`src/rtl/mux16_81_rr_pkg.sv`:
```
// Shared constants and types for the 8:1 16-bit gathering mux and its
// round-robin picker. The channel index type is the same 3-bit encoding the
// 1:8 demux uses as its select, so out_sel can be fed straight back.
package mux16_81_rr_pkg;

  localparam int DATA_W = 16;
  localparam int CH_N   = 8;

  // s[2] = upper group of four, s[1:0] = channel within the group
  typedef logic [2:0] ch_idx_t;

endpackage : mux16_81_rr_pkg

```
`src/rtl/mux16_81_rr_arb.sv`:
```
// Combinational 8-way round-robin priority picker. Searches the request
// vector starting just after last_grant and wrapping around, so the channel
// granted most recently has the lowest priority on the next pick.
module rr_arb8
  import mux16_81_rr_pkg::*;
(
  input  logic [CH_N-1:0] req,
  input  ch_idx_t         last_grant,
  output ch_idx_t         grant,
  output logic            hit
);

  // First requester in the order last_grant+1 .. last_grant+8 (mod 8)
  always_comb begin
    ch_idx_t idx;
    grant = '0;
    hit   = 1'b0;
    idx   = '0;
    for (int k = 1; k <= CH_N; k++) begin
      idx = last_grant + ch_idx_t'(k);
      if (!hit && req[idx]) begin
        grant = idx;
        hit   = 1'b1;
      end
    end
  end

endmodule : rr_arb8

```
`src/rtl/mux16_81_rr.sv`:
```
// Eight-into-one 16-bit gathering mux with a single registered output stage.
// Words are pulled from the source channels either round-robin or from one
// directly selected channel; each output word is tagged with its source index.
//
// Handshake: a word moves across an interface on a rising clk edge where
// valid & ready are both 1. in_ready is combinational and at most one-hot;
// it never depends on the same channel's in_valid except through the
// arbitration result. Sources hold data/valid stable until accepted. The
// output stage may load while it drains (out_valid & out_ready), so a
// continuously ready sink receives one word per cycle.
module mux16_81_rr
  import mux16_81_rr_pkg::*;
#(
  parameter int W = DATA_W,
  parameter int N = CH_N
) (
  input  logic           clk,
  input  logic           rst_n,
  input  logic [W*N-1:0] in_data,
  input  logic [N-1:0]   in_valid,
  output logic [N-1:0]   in_ready,
  input  logic           fix_en,
  input  logic [2:0]     fix_sel,
  output logic [W-1:0]   out_data,
  output logic [2:0]     out_sel,
  output logic           out_valid,
  input  logic           out_ready
);

  logic [W-1:0] out_data_q,  out_data_d;
  ch_idx_t      out_sel_q,   out_sel_d;
  logic         out_valid_q, out_valid_d;
  ch_idx_t      last_grant_q, last_grant_d;

  ch_idx_t rr_grant;
  logic    rr_hit;
  ch_idx_t grant;
  logic    hit;
  logic    can_load;
  logic    accept;

  rr_arb8 u_arb (
    .req        (in_valid),
    .last_grant (last_grant_q),
    .grant      (rr_grant),
    .hit        (rr_hit)
  );

  // Pick the granted channel: fixed mode overrides the round-robin result
  always_comb begin
    can_load = !out_valid_q || out_ready;
    if (fix_en) begin
      grant = fix_sel;
      hit   = in_valid[fix_sel];
    end else begin
      grant = rr_grant;
      hit   = rr_hit;
    end
    accept = rst_n && can_load && hit;
  end

  // One-hot ready decode for the granted channel; silent while in reset
  always_comb begin
    in_ready = '0;
    if (accept) begin
      in_ready[grant] = 1'b1;
    end
  end

  // Output stage and pointer next-state: load on accept, empty on drain
  always_comb begin
    out_data_d   = out_data_q;
    out_sel_d    = out_sel_q;
    out_valid_d  = out_valid_q;
    last_grant_d = last_grant_q;
    if (accept) begin
      out_data_d   = in_data[grant*W +: W];
      out_sel_d    = grant;
      out_valid_d  = 1'b1;
      last_grant_d = grant;
    end else if (out_ready) begin
      out_valid_d  = 1'b0;
    end
  end

  // State registers; last_grant resets to 7 so channel 0 goes first
  always_ff @(posedge clk or negedge rst_n) begin
    if (!rst_n) begin
      out_data_q   <= '0;
      out_sel_q    <= '0;
      out_valid_q  <= 1'b0;
      last_grant_q <= 3'd7;
    end else begin
      out_data_q   <= out_data_d;
      out_sel_q    <= out_sel_d;
      out_valid_q  <= out_valid_d;
      last_grant_q <= last_grant_d;
    end
  end

  assign out_data  = out_data_q;
  assign out_sel   = out_sel_q;
  assign out_valid = out_valid_q;

endmodule : mux16_81_rr

```
`config.mk`:
```
export PLATFORM = asap7
export DESIGN_NAME = mux16_81_rr
export DESIGN_NICKNAME = d
export VERILOG_FILES = /design/src/rtl/mux16_81_rr_pkg.sv /design/src/rtl/mux16_81_rr_arb.sv /design/src/rtl/mux16_81_rr.sv
export SDC_FILE = /design/constraint.sdc
export NUM_CORES = 1
export LEC_CHECK = 0
export ABC_AREA = 1
export CORE_ASPECT_RATIO = 0.75
export CORE_UTILIZATION = 39
export CORNER = BC
export CTS_CLUSTER_DIAMETER = 15
export DETAILED_ROUTE_END_ITERATION = 16
export DONT_BUFFER_PORTS = 1
export GPL_TIMING_DRIVEN = 0
export HOLD_SLACK_MARGIN = 6.0
export PLACE_DENSITY = 0.59
export SYNTH_ARGS = -nofsm -noshare
export SYNTH_HDL_FRONTEND = slang
export SYNTH_SLANG_ARGS = --single-unit
export TNS_END_PERCENT = 100
```
`constraint.sdc`:
```
# times in ps, capacitances in fF
create_clock -name clk -period 370 [get_ports clk]
set_clock_uncertainty 10 [all_clocks]
set_input_delay 37 -clock clk [delete_from_list [all_inputs] [get_ports clk]]
set_output_delay 37 -clock clk [all_outputs]
set_load 3 [all_outputs]
```
`asap7_excerpts/config.mk`:
```
# Excerpt of asap7/config.mk
# The design's config.mk overrides what is set with ?=.
export DONT_USE_CELLS          = *x1p*_ASAP7* *xp*_ASAP7*
export DONT_USE_CELLS          += SDF* ICG*
export IO_PLACER_H             ?= M4
export IO_PLACER_V             ?= M5
export MIN_ROUTING_LAYER       ?= M2
export MIN_CLK_ROUTING_LAYER   ?= M4
export MAX_ROUTING_LAYER       ?= M7
```
`asap7_excerpts/tech.lef`:
```
# Excerpt of asap7/lef/asap7_tech_1x_201209.lef
LAYER M1
  TYPE ROUTING ;
  DIRECTION VERTICAL ;
  PITCH 0.036 ;
  WIDTH 0.018 ;
END M1
LAYER M2
  TYPE ROUTING ;
  DIRECTION HORIZONTAL ;
  WIDTH 0.018 ;
  PITCH 0.045 0.036 ;
END M2
LAYER M3
  TYPE ROUTING ;
  DIRECTION VERTICAL ;
  PITCH 0.036 ;
  WIDTH 0.018 ;
END M3
LAYER M4
  TYPE ROUTING ;
  DIRECTION HORIZONTAL ;
  PITCH 0.048 ;
  WIDTH 0.024 ;
END M4
LAYER M5
  TYPE ROUTING ;
  DIRECTION VERTICAL ;
  PITCH 0.048 ;
  WIDTH 0.024 ;
END M5
LAYER M6
  TYPE ROUTING ;
  DIRECTION HORIZONTAL ;
  PITCH 0.064 ;
  WIDTH 0.032 ;
END M6
LAYER M7
  TYPE ROUTING ;
  DIRECTION VERTICAL ;
  PITCH 0.064 ;
  WIDTH 0.032 ;
  TYPE ROUTING ;
  DIRECTION VERTICAL ;
END M7
# Excerpt of asap7/lef/asap7sc7p5t_28_R_1x_220121a.lef
SITE asap7sc7p5t
  CLASS CORE ;
  SIZE 0.054 BY 0.270 ;
END asap7sc7p5t
```
`asap7_excerpts/setRC.tcl`:
```
# Excerpt of asap7/setRC.tcl
# kohm/um and fF/um, for estimates until the routed wires are extracted.
set_layer_rc -layer M2 -resistance 4.62311E-02 -capacitance 1.84542E-01
set_layer_rc -layer M3 -resistance 3.63251E-02 -capacitance 1.53955E-01
set_layer_rc -layer M4 -resistance 2.03083E-02 -capacitance 1.89434E-01
set_layer_rc -layer M5 -resistance 1.93005E-02 -capacitance 1.71593E-01
set_layer_rc -layer M6 -resistance 1.18619E-02 -capacitance 1.76146E-01
set_layer_rc -layer M7 -resistance 1.25311E-02 -capacitance 1.47030E-01
set_wire_rc -signal -resistance 3.23151E-02 -capacitance 1.73323E-01
set_wire_rc -clock -resistance 5.13971E-02 -capacitance 1.44549E-01
```
`asap7_excerpts/cells.lib`:
```
/* An excerpt, not the whole library; the values are those that the flow read. It holds, for a
   selection of cell families, the type with the most total area after synthesis of run 1. Some
   cells of the worst setup path after layout of run 1 are included. Delay tables are given for some
   arcs of that path. Where several tables fit an arc's edges, the slowest sets its delay; tables
   that set no delay on this path are left out. All files have the units and conditions of the
   first. Other cells, attributes and tables are omitted. */
/* asap7/lib/NLDM/asap7sc7p5t_AO_RVT_FF_nldm_211120.lib.gz */
library (asap7sc7p5t_AO_RVT_FF_nldm_211120) {
  delay_model : table_lookup;
  capacitive_load_unit (1,ff);
  leakage_power_unit : "1pW";
  time_unit : "1ps";
  voltage_unit : "1V";
  nom_temperature : 0;
  nom_voltage : 0.77;
  operating_conditions (PVT_0P77V_0C) {
    process : 1;
    temperature : 0;
    voltage : 0.77;
  }
  lu_table_template (delay_template_7x7_x1) {
    variable_1 : input_net_transition;
    variable_2 : total_output_net_capacitance;
  }
  cell (AOI21x1_ASAP7_75t_R) {
    area : 0.11664;
    leakage_power () {
      value : 80.7926;
    }
    pin (Y) {
      direction : output;
      function : "(!A1 * !B) + (!A2 * !B)";
      timing () {
        related_pin : "A1";
        timing_sense : negative_unate;
        timing_type : combinational;
        cell_rise (delay_template_7x7_x1) {
          index_1 ("5, 10, 20, 40, 80, 160, 320");
          index_2 ("0.36, 0.72, 1.44, 2.88, 5.76, 11.52, 23.04");
          values ( \
            "5.96814, 7.00437, 8.97875, 12.7661, 20.1556, 34.7842, 63.9627", \
            "6.90835, 8.06032, 10.0689, 13.8955, 21.3279, 36.0135, 65.1987", \
            "8.19471, 9.52115, 11.8893, 16.1288, 23.6446, 38.3999, 67.5834", \
            "10.0914, 11.7436, 14.5985, 19.5889, 28.0893, 42.9824, 72.2318", \
            "12.8026, 14.9031, 18.5292, 24.7752, 35.0048, 51.9836, 82.2085", \
            "16.9301, 19.694, 24.4606, 32.3027, 45.0723, 65.3918, 100.019", \
            "23.0616, 26.7893, 33.0203, 43.1364, 59.5542, 85.3671, 126.967" \
          );
        }
      }
    }
    pin (A1) {
      direction : input;
      capacitance : 1.23979;
    }
    pin (A2) {
      direction : input;
      capacitance : 1.08977;
    }
    pin (B) {
      direction : input;
      capacitance : 1.24162;
    }
  }
}
/* asap7/lib/NLDM/asap7sc7p5t_OA_RVT_FF_nldm_211120.lib.gz */
library (asap7sc7p5t_OA_RVT_FF_nldm_211120) {
  lu_table_template (delay_template_7x7_x1) {
    variable_1 : input_net_transition;
    variable_2 : total_output_net_capacitance;
  }
  cell (OAI21x1_ASAP7_75t_R) {
    area : 0.11664;
    pin (Y) {
      direction : output;
      function : "(!A1 * !A2) + (!B)";
      timing () {
        related_pin : "B";
        timing_sense : negative_unate;
        timing_type : combinational;
        when : "(!A1 * A2)";
        cell_fall (delay_template_7x7_x1) {
          index_1 ("5, 10, 20, 40, 80, 160, 320");
          index_2 ("0.72, 1.44, 2.88, 5.76, 11.52, 23.04, 46.08");
          values ( \
            "6.41503, 7.94793, 10.8912, 16.7177, 28.2227, 51.147, 97.0031", \
            "7.78411, 9.36725, 12.2977, 18.1639, 29.6751, 52.5956, 98.4508", \
            "9.66994, 11.7389, 15.2334, 21.1872, 32.652, 55.5896, 101.466", \
            "12.1052, 14.8063, 19.3571, 26.8192, 38.8282, 61.7045, 107.501", \
            "15.1958, 18.5703, 24.6103, 34.2527, 49.8587, 74.4561, 119.809", \
            "19.0765, 23.6156, 31.3625, 44.044, 64.2325, 95.8091, 145.462", \
            "23.9002, 29.6323, 39.6863, 56.1053, 82.5741, 124.173, 187.561" \
          );
        }
      }
    }
    pin (A1) {
      direction : input;
      capacitance : 1.23921;
    }
    pin (A2) {
      direction : input;
      capacitance : 1.07892;
    }
    pin (B) {
      direction : input;
      capacitance : 1.37889;
    }
  }
}
/* asap7/lib/NLDM/asap7sc7p5t_SIMPLE_RVT_FF_nldm_211120.lib.gz */
library (asap7sc7p5t_SIMPLE_RVT_FF_nldm_250407) {
  lu_table_template (delay_template_7x7) {
    variable_1 : input_net_transition;
    variable_2 : total_output_net_capacitance;
  }
  cell (AND4x2_ASAP7_75t_R) {
    area : 0.11664;
    pin (Y) {
      direction : output;
      function : "(A * B * C * D)";
      timing () {
        related_pin : "B";
        timing_sense : positive_unate;
        timing_type : combinational;
        cell_rise (delay_template_7x7) {
          index_1 ("5, 10, 20, 40, 80, 160, 320");
          index_2 ("1.44, 2.88, 5.76, 11.52, 23.04, 46.08, 92.16");
          values ( \
            "25.0869, 28.3533, 33.6849, 42.6622, 58.7168, 89.4469, 150.343", \
            "26.0284, 29.3006, 34.6245, 43.6034, 59.6647, 90.3998, 151.292", \
            "28.0405, 31.3066, 36.6259, 45.605, 61.6656, 92.4086, 153.307", \
            "31.7898, 35.1173, 40.4947, 49.5146, 65.6185, 96.3557, 157.226", \
            "37.4246, 40.7826, 46.2263, 55.3756, 71.7192, 102.561, 163.428", \
            "45.8357, 49.3269, 54.8835, 64.0628, 80.3542, 111.429, 172.51", \
            "57.8999, 61.711, 67.5984, 77.0484, 93.4662, 124.503, 185.355" \
          );
        }
      }
    }
    pin (A) {
      direction : input;
      capacitance : 0.656848;
    }
    pin (B) {
      direction : input;
      capacitance : 0.613642;
    }
    pin (C) {
      direction : input;
      capacitance : 0.611367;
    }
    pin (D) {
      direction : input;
      capacitance : 0.629098;
    }
  }
  cell (NAND2x1_ASAP7_75t_R) {
    area : 0.08748;
    cell_leakage_power : 73.0228;
    leakage_power () {
      value : 73.0228;
    }
    pin (Y) {
      direction : output;
      function : "(!A) + (!B)";
    }
    pin (A) {
      direction : input;
      capacitance : 1.07898;
    }
    pin (B) {
      direction : input;
      capacitance : 1.08055;
    }
  }
  cell (NOR2x1_ASAP7_75t_R) {
    area : 0.08748;
    cell_leakage_power : 45.8729;
    leakage_power () {
      value : 45.8729;
    }
    pin (Y) {
      direction : output;
      function : "(!A * !B)";
    }
    pin (A) {
      direction : input;
      capacitance : 1.08944;
    }
    pin (B) {
      direction : input;
      capacitance : 1.10419;
    }
  }
}
/* asap7/lib/NLDM/asap7sc7p5t_SEQ_RVT_FF_nldm_220123.lib */
library (asap7sc7p5t_SEQ_RVT_FF_nldm_220123) {
  cell (DFFASRHQNx1_ASAP7_75t_R) {
    area : 0.37908;
    leakage_power () {
      value : 190.671;
    }
    pin (QN) {
      direction : output;
      function : "IQN";
    }
    pin (CLK) {
      direction : input;
      capacitance : 0.503152;
    }
    pin (D) {
      direction : input;
      capacitance : 0.623429;
    }
    pin (RESETN) {
      direction : input;
      capacitance : 0.802909;
    }
    pin (SETN) {
      direction : input;
      capacitance : 1.16446;
    }
    ff (IQN,IQNN) {
      clear : "!SETN";
      clocked_on : "CLK";
      next_state : "!D";
      preset : "!RESETN";
    }
  }
}
```
== Use of the excerpt's cells after synthesis of run 1 ==
Cells by type
  AOI21x1: number 83, total area 9.681 um2
  NAND2x1: number 103, total area 9.010 um2
  DFFASRHQNx1: number 23, total area 8.719 um2
  NOR2x1: number 85, total area 7.436 um2
  OAI21x1: number 35, total area 4.082 um2
  other types (26): number 206, total area 21.739 um2
  total: number 535, total area 60.667 um2

== Slew, load and delay along the final worst setup path of run 1 ==
Loads are pin plus wire capacitance. Wire resistance can move a delay away from a plain table lookup.
Launch
  path type: flip-flop to output port
  clock arrival at the launching flip-flop: 40.8 ps
Arcs
  DFFASRHQNx1: timing arc CLK to QN, transitions rise to fall, input wire delay 0.0 ps, slew at the input 20.1 ps, load capacitance 2.47 fF, arc delay 49.1 ps
  BUFx6f: timing arc A to Y, transitions fall to fall, input wire delay 0.4 ps, slew at the input 25.3 ps, load capacitance 10.23 fF, arc delay 20.4 ps
  XOR2x2: timing arc A to Y, transitions fall to rise, input wire delay 2.3 ps, slew at the input 15.6 ps, load capacitance 8.58 fF, arc delay 36.7 ps
  OAI21x1: timing arc B to Y, transitions rise to fall, input wire delay 1.8 ps, slew at the input 31.8 ps, load capacitance 2.14 fF, arc delay 15.5 ps
  AOI21x1: timing arc A1 to Y, transitions fall to rise, input wire delay 0.3 ps, slew at the input 19.3 ps, load capacitance 2.90 fF, arc delay 15.9 ps
  NOR2x2: timing arc A to Y, transitions rise to fall, input wire delay 0.2 ps, slew at the input 25.3 ps, load capacitance 6.55 fF, arc delay 19.0 ps
  NAND2x2: timing arc B to Y, transitions fall to rise, input wire delay 0.4 ps, slew at the input 24.1 ps, load capacitance 4.17 fF, arc delay 15.6 ps
  NOR3x2: timing arc A to Y, transitions rise to fall, input wire delay 0.8 ps, slew at the input 20.0 ps, load capacitance 3.86 fF, arc delay 14.0 ps
  NAND3x2: timing arc A to Y, transitions fall to rise, input wire delay 0.4 ps, slew at the input 20.5 ps, load capacitance 5.65 fF, arc delay 18.4 ps
  OR4x1: timing arc A to Y, transitions rise to rise, input wire delay 0.5 ps, slew at the input 28.8 ps, load capacitance 0.80 fF, arc delay 14.8 ps
  AND4x2: timing arc B to Y, transitions rise to rise, input wire delay 0.1 ps, slew at the input 7.9 ps, load capacitance 3.49 fF, arc delay 29.9 ps
  AND2x4: timing arc A to Y, transitions rise to rise, input wire delay 0.4 ps, slew at the input 18.7 ps, load capacitance 3.68 fF, arc delay 17.1 ps
  BUFx12f: timing arc A to Y, transitions rise to rise, input wire delay 0.5 ps, slew at the input 10.1 ps, load capacitance 12.07 fF, arc delay 14.7 ps
  AND3x2: timing arc A to Y, transitions rise to rise, input wire delay 0.7 ps, slew at the input 11.5 ps, load capacitance 3.54 fF, arc delay 25.2 ps
End of the path
  data arrival time: 356.5 ps
  data required time: 323.0 ps
  path slack: -33.5 ps

==> impl_metrics.csv, run 1 <==
group,metric,value,unit
yosys,synth_cells,535,
worst_setup_path,reg2reg_setup_slack,-19,ps
worst_setup_path,path_max_fanout,10,
floorplan,die_y,12.8,um
detailed_routing,totalWireLength,1.83,mm
timing,finalSetupViolCount,24,
yosys,synthesis.area,60.7,um2
global_route,grt_first_pass_wirelength,2.78,mm
worst_setup_path,max_stage_delay,49,ps
detailed_routing,viasPerCell,7.13,
hold_path,whs_path_depth,4,
worst_setup_path,crit_chain,"BUFx6f -> XOR2x2 -> OAI21x1 -> AOI21x1 -> NOR2x2 -> NAND2x2 -> NOR3x2 -> NAND3x2 -> OR4x1 -> AND4x2 -> AND2x4 -> BUFx12f -> AND3x2",
clock_network,ctsRootBufferMaster,"BUFx4",
cells_and_area,final_core_util,50.1,%
timing,timing.slew.headroom,73.6,%
detailed_routing,routedWlPerCell,2.46,um
clock_network,cts_buffers,3,
floorplan,die_area,210,um2
worst_setup_path,worst-path-buf-inv,2,
floorplan,rows,39,
yosys,synth_warnings,1,
cells_and_area,n_fill_cell,803,
global_route,grt.total_usage,10.6,%
floorplan,die_x,16.4,um
worst_setup_path,reg2regPathDepth,19,
cells_and_area,area_delta_synth_final,24.9,%
timing,grt_setup_unrepaired,"yes",
timing,clock.fmax,2480,MHz
cells_and_area,drive_gt1_share,34.7,%
floorplan,core,151,um2
detailed_routing,first_iter_violations,70,
placed_design,io_buffer_count,0,
timing,period_share,109,%
run_status,violations,"negative setup slack",
yosys,ys_ff_latch,23,
clock_network,cts.clk_slew.worst_paths,21,ps
worst_setup_path,startpoint,"last_grant_q[0]",
clock_network,cts_max_level,1,
yosys,yosysSeqAreaShare,14.4,%
worst_setup_path,crit_type,"register to primary output",
clock_network,cts_tree,"done",
worst_setup_path,required,323,ps
run,cap_violations,0,
timing,min_period,404,ps
worst_setup_path,r2r_start,"last_grant_q[0]",
clock_network,clock_latency,41,ps
cells_and_area,nets,812,
floorplan,ioPinCount,171,
clock_network,clk_path_buf_depth,2,
yosys,synth_area_per_cell,0.113,um2
detailed_routing,drt_pre_antenna_iters,4,
placed_design,hpwl,1.46,mm
hold_path,min-delay-start,"in_data[125]",
timing,hold_viol_final,0,
worst_setup_path,r2r_end,"out_data[4]",
worst_setup_path,cp_top_family,"simple AND/OR/NAND/NOR gates",
hold_path,holdCritPathClass,"input pin to register",
timing,tightest_slew,84.4,ps
placed_design,gp_congestion,0.556,
worst_setup_path,worst_setup_path_end_kind,"primary output",
detailed_routing,post-route-drc-count,0,
worst_setup_path,crit_slowest_cell,"DFFASRHQNx1",
timing,fin_ws,-33.5,ps
worst_setup_path,startpoint_type,"register",
global_route,grt_overflow,0,
hold_path,holdPathEnd,"out_data[13]",
global_route,grt_max_degree,24,
worst_setup_path,crit_arrival,357,ps
floorplan,floorplan.initialDensity,40.1,%
detailed_routing,ant_nets,0,
cells_and_area,diodes,0,
detailed_routing,vias,5321,
global_route,grt_pass1_vias,5081,
timing,slew_viol_final,0,
clock_network,cts_sinks,23,
yosys,ys_types,31,
run_status,outcome,"finished, violations left",
how the worst max path moves through the flow:
stage | slack (ps) | cells past startpoint | endpoint
finish | -34 | 13 | in_ready[6]
global route | -45 | 16 | in_ready[4]
CTS | -35 | 14 | in_ready[4]
detailed placement | -39 | 14 | in_ready[0]
global placement | -36 | 14 | in_ready[0]
floorplan | -5 | 14 | in_ready[0]
area by class of cell:
type	count	area [um2]	area share, %
tap	78	2.27	3.00
sequential	23	8.72	11.5
timing repair buffer	108	8.69	11.5
buffer	26	4.27	5.64
inverter	56	2.70	3.56
tie	23	1.01	1.33
clock buffer	4	0.379	0.500
multi-input combinational	428	47.7	63.0
tightest hold or removal path, delay by kind of cell:
kind               cells  cell delay [ps]
AOI/OAI and AO/OA      1                7
and+or+nand+nor        3               27
synthesized netlist by cell type (all sizes together):
library cell  number  share of area (%)
OR2               12                1.7
TIEHI              1              0.072
NOR3              35                 11
NAND2            107                 16
AOI21             83                 16
AND2              11                1.8
XNOR2              2               0.53
AO32               1               0.19
DFFASRHQN         23                 14
INV               56                4.3
NOR2              88                 13
OA21              18                3.0
AND4               1               0.17
BUF               27                4.8
OAI21             35                6.7
OR4                2               0.34
XOR2               3               0.79
AND3              11                1.6
AO21              13                1.9
NAND3              6                2.2
placed cells by master, fill, tap and decap left out:
cell | netlist | layout
AO32x1 | 1 | 1
AND2x4 | 2 | 3
INVx4 | 0 | 2
INVx1 | 49 | 46
AOI21x1 | 83 | 83
OA21x2 | 18 | 18
NOR2x2 | 3 | 9
NAND2x1 | 103 | 94
INVx3 | 3 | 3
OAI21x1 | 35 | 35
NOR3x2 | 7 | 7
BUFx3 | 9 | 44
INVx2 | 4 | 5
AND2x2 | 9 | 8
AND3x1 | 11 | 6
NAND3x2 | 3 | 3
TIEHIx1 | 1 | 23
OR4x1 | 2 | 2
NOR3x1 | 28 | 28
NAND3x1 | 3 | 3
NOR2x1 | 85 | 79
AO21x1 | 13 | 13
BUFx6f | 4 | 11
AND3x2 | 0 | 2
BUFx12f | 2 | 9
XOR2x2 | 3 | 3
AND3x4 | 0 | 3
AND4x2 | 0 | 1
OR2x2 | 12 | 12
XNOR2x2 | 2 | 2
BUFx4 | 0 | 3
BUFx2 | 9 | 70
BUFx4f | 3 | 1
DFFASRHQNx1 | 23 | 23
NAND2x2 | 4 | 13
cells by family (layout without fill, tap and decap cells):
group	after synthesis	count (layout)	synth area share [%]
buf+inv	83	194	9.06
other cells	1	23	0.0721
xor+xnor	5	5	1.32
compound gates	150	150	27.8
simple gates	273	273	47.4
flops	23	23	14.4
metal layers:
layer  track usage [%]  up-vias  wire length, um
M4                3.56      126              224
M6                   0        0                0
M3                18.3      428              749
M5                4.23        0              144
M2                26.3     2804              716
M7                   0        -                0
M1                   -     1963                -
stage by stage:
stage	area (um2)	cells	setup TNS [ps]	worst slack, ps	hold slack (ps)
6_report	75.8	746	-481	-33.5	5.31
5_1_grt	75.8	746	-791	-45.4	6.65
4_1_cts	74.0	738	-454	-35.0	6.12
3_5_place_dp	64.0	635	-759	-38.8	8.33
3_3_place_gp	64.0	635	-701	-35.8	9.13
2_1_floorplan	61.7	557	-4.66	-4.66	1.21
sequential cells by signal, summed over array words and instances (netlist names):
name          count
out_valid         1
last_grant_q      3
out_sel           3
out_data         16
repair_timing:
action                     4_1_cts  5_1_grt
setup endpoints to repair       31       31
hold endpoints to repair        40        3
pin swaps                       20       20
hold buffers                    63        1
setup buffers                   36        7
cloned                           1        0
gates resized for setup         44       19
Power of run 1 is left out: the tool's default activity adds up to more than one toggle a clock period on the data nets, which glitch-free logic cannot reach.
==> run 2, diff against run 1 <==
SETUP_SLACK_MARGIN = 50.0   (was unset)
==> impl_metrics.csv, run 2 (synthesized netlist as in run 1, its figures left out) <==
group,metric,value,unit
timing,clock.fmax,2470,MHz
detailed_routing,routedWlPerCell,2.37,um
cells_and_area,nets,827,
global_route,grt_max_degree,24,
floorplan,die_y,12.8,um
worst_setup_path,required,323,ps
floorplan,rows,39,
timing,min_period,405,ps
detailed_routing,first_iter_violations,51,
cells_and_area,final_core_util,53.8,%
timing,grt_setup_unrepaired,"yes",
run_status,violations,"negative setup slack",
global_route,grt.total_usage,9.94,%
cells_and_area,n_fill_cell,801,
detailed_routing,totalWireLength,1.80,mm
clock_network,cts_buffers,3,
timing,slew_viol_final,0,
placed_design,io_buffer_count,0,
floorplan,die_x,16.4,um
clock_network,clock_latency,39,ps
floorplan,core,151,um2
worst_setup_path,path_max_fanout,7,
timing,finalSetupViolCount,24,
clock_network,clk_path_buf_depth,2,
floorplan,floorplan.initialDensity,40.1,%
run,cap_violations,0,
timing,tightest_slew,82.6,ps
clock_network,cts_max_level,1,
clock_network,cts_sinks,23,
floorplan,ioPinCount,171,
clock_network,cts.clk_slew.worst_paths,20,ps
global_route,grt_first_pass_wirelength,2.63,mm
worst_setup_path,startpoint_type,"register",
clock_network,ctsRootBufferMaster,"BUFx4",
placed_design,hpwl,1.38,mm
global_route,grt_pass1_vias,4949,
detailed_routing,ant_nets,0,
detailed_routing,viasPerCell,6.99,
cells_and_area,final_common_cell,"NAND2x1",
placed_design,gp_congestion,0.559,
cells_and_area,area_delta_synth_final,34.2,%
timing,fin_ws,-34.9,ps
timing,hold_viol_final,0,
cells_and_area,regArea,8.72,um2
cells_and_area,largest_reg_flops,16,
cells_and_area,multi_input_area,49.8,um2
timing,setup_tns,-551,ps
global_route,grt_overflow,0,
hold_path,holdCritPathClass,"input pin to register",
cells_and_area,final_cell_mix,"94 x NAND2x1, 83 x AOI21x1, 64 x NOR2x1",
detailed_routing,vias,5323,
run_status,outcome,"finished, violations left",
timing,period_share,109,%
cells_and_area,diodes,0,
floorplan,die_area,210,um2
detailed_routing,post-route-drc-count,0,
placed_design,placed_area,65.7,um2
worst_setup_path,crit_type,"register to primary output",
detailed_routing,drt_pre_antenna_iters,4,
cells_and_area,final_area,81.4,um2
clock_network,cts_tree,"done",
worst_setup_path,crit_arrival,358,ps
worst_setup_path,worst_setup_path_end_kind,"primary output",
cells_and_area,drive_gt1_share,39.5,%
timing,timing.slew.headroom,74.2,%
==> run 2: cell count changes in the layout (fill, tap and decap cells not counted), moves of 3 or more <==
cell / change
AND2x2: -4
BUFx4f: +3
BUFx6f: +19
AND2x4: +4
BUFx3: +18
NOR3x1: -6
NOR3x2: +6
NOR2x2: +15
NOR2x1: -15
BUFx2: -28
==> run 2: what timing repair did <==
| item | 4_1_cts | 5_1_grt |
|---|---|---|
| gates cloned | 3 | 2 |
| pin swaps | 50 | 38 |
| setup buffers | 65 | 13 |
| setup endpoints to repair | 31 | 31 |
| hold endpoints to repair | 40 | 1 |
| resized for setup | 72 | 28 |
| hold buffers | 38 | 1 |
==> run 2: cell type report <==
class / instances / share of cell area, %
Multi-Input combinational cell: 428 / 61.2
Timing Repair Buffer: 122 / 14.4
Sequential cell: 23 / 10.7
Buffer: 27 / 5.46
Inverter: 56 / 3.51
Tap cell: 78 / 2.79
Tie cell: 23 / 1.24
Clock buffer: 4 / 0.662
==> run 2: metal layers <==
layer  share of wire [%]  wire (um)  GRT usage (%)
M4                    13        233           3.75
M3                    42        748           17.1
M7                     0          0              0
M6                     0          0              0
M5                   6.9        125           3.72
M2                    38        692           24.6
==> run 2: through the flow <==
step                hold slack (ps)  worst slack, ps  std cells
finish                         6.14            -34.9        761
global route                   6.34            -43.3        761
CTS                            6.19            -36.4        745
detailed placement             6.67            -40.2        635
global placement               8.25            -38.0        635
floorplan                      1.21            -3.61        557
==> run 2: final timing paths <==
check,start,endpoint,slack (ps),depth (start not counted)
setup / recovery,last_grant_q[0],in_ready[4],-35,17
hold / removal,in_data[84],out_data[4],6,4
setup reg to reg,last_grant_q[0],out_data[7],-22,21
hold reg to reg,out_data[10],out_data[10],46,3
max in group asynchronous,rst_n,last_grant_q[0],294,3
min in group asynchronous,rst_n,out_sel[0],17,3
==> run 2: worst max-delay path: stages, from the launching register on <==
cell,delay [ps]
DFFASRHQNx1,49
BUFx6f,20
XOR2x2,35
BUFx3,18
NAND2x2,7
AOI21x1,12
NOR2x2,12
BUFx6f,17
NAND3x2,16
NOR3x1,15
BUFx3,17
OAI21x1,9
NAND2x1,8
NOR2x1,9
AOI21x1,14
BUFx3,20
NOR2x2,11
AND3x4,23
Power of run 2 is left out for the same reason.
==> run 3, diff against run 2 <==
CORE_UTILIZATION = 59   (was 39)
PLACE_DENSITY = 0.81   (was 0.59)
==> impl_metrics.csv, run 3 (synthesized netlist as in run 1, its figures left out) <==
group,metric,value,unit
clock_network,cts_max_level,1,
cells_and_area,final_common_cell,"NAND2x1",
global_route,grt_first_pass_wirelength,2.59,mm
worst_setup_path,cp_top_family,"simple AND/OR/NAND/NOR gates",
hold_path,whs_path_depth,4,
timing,tightest_slew,79.7,ps
timing,grt_setup_unrepaired,"yes",
cells_and_area,final_core_util,81.4,%
timing,clock.fmax,2450,MHz
worst_setup_path,r2r_start,"last_grant_q[0]",
hold_path,holdCritPathClass,"input pin to register",
timing,period_share,111,%
worst_setup_path,required,323,ps
clock_network,clk_path_buf_depth,2,
worst_setup_path,max_stage_delay,49,ps
floorplan,core,101,um2
cells_and_area,final_cell_mix,"89 x NAND2x1, 83 x AOI21x1, 64 x NOR2x1",
cells_and_area,largest_reg_flops,16,
detailed_routing,wl_m4,335,um
clock_network,cts_tree,"done",
clock_network,cts_sinks,23,
cells_and_area,nets,823,
detailed_routing,vias,5513,
floorplan,rows,32,
detailed_routing,first_iter_violations,71,
worst_setup_path,path_max_fanout,7,
clock_network,ctsRootBufferMaster,"BUFx4",
detailed_routing,totalWireLength,1.84,mm
floorplan,die_y,10.8,um
detailed_routing,ant_nets,0,
detailed_routing,wl_m2,562,um
placed_design,gp_congestion,0.600,
global_route,grt_overflow,0,
global_route,grt_max_degree,24,
worst_setup_path,crit_slowest_cell,"DFFASRHQNx1",
detailed_routing,dr_wl_m3,811,um
placed_design,io_buffer_count,0,
timing,slew_viol_final,0,
detailed_routing,routedWlPerCell,2.48,um
cells_and_area,n_fill_cell,357,
worst_setup_path,reg2reg_setup_slack,-23,ps
clock_network,cts_buffers,3,
timing,hold_viol_final,0,
hold_path,holdPathEnd,"out_data[9]",
cells_and_area,drive_gt1_share,39.8,%
run_status,violations,"negative setup slack",
worst_setup_path,crit_chain,"BUFx6f -> BUFx12f -> NAND2x1 -> AOI21x1 -> AO21x1 -> NAND2x1 -> NAND2x1 -> INVx1 -> NOR3x1 -> OAI21x1 -> NAND2x1 -> NOR2x1 -> AOI21x1 -> BUFx3 -> NOR2x2 -> AND3x4",
worst_setup_path,reg2regPathDepth,21,
global_route,grt_pass1_vias,5057,
worst_setup_path,crit_top_cell,"NAND2x1",
clock_network,cts.clk_slew.worst_paths,19,ps
worst_setup_path,worst-path-buf-inv,4,
placed_design,placed_area,65.3,um2
hold_path,min-delay-start,"in_data[105]",
floorplan,die_area,148,um2
timing,setup_tns,-616,ps
floorplan,floorplan.initialDensity,60.2,%
detailed_routing,post-route-drc-count,0,
worst_setup_path,startpoint_type,"register",
worst_setup_path,worst_setup_path_end_kind,"primary output",
placed_design,hpwl,1.28,mm
floorplan,die_x,13.7,um
floorplan,ioPinCount,171,
timing,timing.slew.headroom,75.1,%
cells_and_area,final_area,82.0,um2
worst_setup_path,r2r_end,"out_data[12]",
cells_and_area,diodes,0,
worst_setup_path,crit_arrival,362,ps
timing,fin_ws,-39.0,ps
cells_and_area,area_delta_synth_final,35.1,%
global_route,grt.total_usage,13.8,%
detailed_routing,viasPerCell,7.42,
worst_setup_path,crit_type,"register to primary output",
timing,finalSetupViolCount,24,
timing,min_period,409,ps
detailed_routing,drt_pre_antenna_iters,4,
run_status,outcome,"finished, violations left",
run,cap_violations,0,
clock_network,clock_latency,39,ps
[run 3: changes by cell type in the layout (fill, tap and decap cells not counted), sizes merged]
cell,previous run,this run
BUF,153,149
[run 3: area by class of cell]
class | count | area, um2 | share of cell area [%]
tie | 23 | 1.01 | 1.23
timing repair buffer | 118 | 11.9 | 14.5
tap | 64 | 1.87 | 2.28
multi-input combinational | 428 | 50.2 | 61.3
clock buffer | 4 | 0.379 | 0.462
sequential | 23 | 8.72 | 10.6
inverter | 56 | 2.74 | 3.34
buffer | 27 | 5.16 | 6.30
[run 3: tightest hold or removal path, delay by kind of cell]
family	cells	cell delay (ps)
AOI/OAI and AO/OA	2	15
and+or+nand+nor	2	16
[run 3: worst max path at each step]
| stage | slack, ps | cells after the start | from | end |
|---|---|---|---|---|
| after floorplan | -4 | 14 | last_grant_q[0] | in_ready[0] |
| after global placement | -31 | 17 | last_grant_q[0] | out_data[6] |
| after detailed placement | -34 | 17 | last_grant_q[1] | out_data[14] |
| after CTS | -28 | 18 | last_grant_q[0] | in_ready[4] |
| after global routing | -48 | 15 | last_grant_q[0] | in_ready[4] |
| final | -39 | 16 | last_grant_q[0] | in_ready[4] |
[run 3: routing by layer]
metal,up-vias,track usage [%],part of all wire (%)
M1,1981,-,-
M2,2786,31.4,31
M3,623,25.1,44
M4,123,6.62,18
M5,0,4.47,7.1
M6,0,0,0
M7,-,0,0
[run 3: metrics by stage]
| step | std cells | hold slack [ps] | setup slack [ps] |
|---|---|---|---|
| after floorplan | 557 | 1.21 | -3.61 |
| after global placement | 621 | 7.74 | -30.8 |
| after detailed placement | 621 | 8.86 | -33.5 |
| after CTS | 716 | 6.18 | -27.6 |
| after global routing | 743 | 6.06 | -47.6 |
| final | 743 | 4.99 | -39.0 |
[run 3: what timing repair did]
item | CTS | global route
hold buffers | 36 | 2
endpoints found under the hold margin | 40 | 2
pin swaps | 41 | 54
endpoints found under the setup margin | 31 | 31
gates resized for setup | 67 | 39
gates cloned | 4 | 5
setup buffers | 51 | 20
Power of run 3 is left out for the same reason.
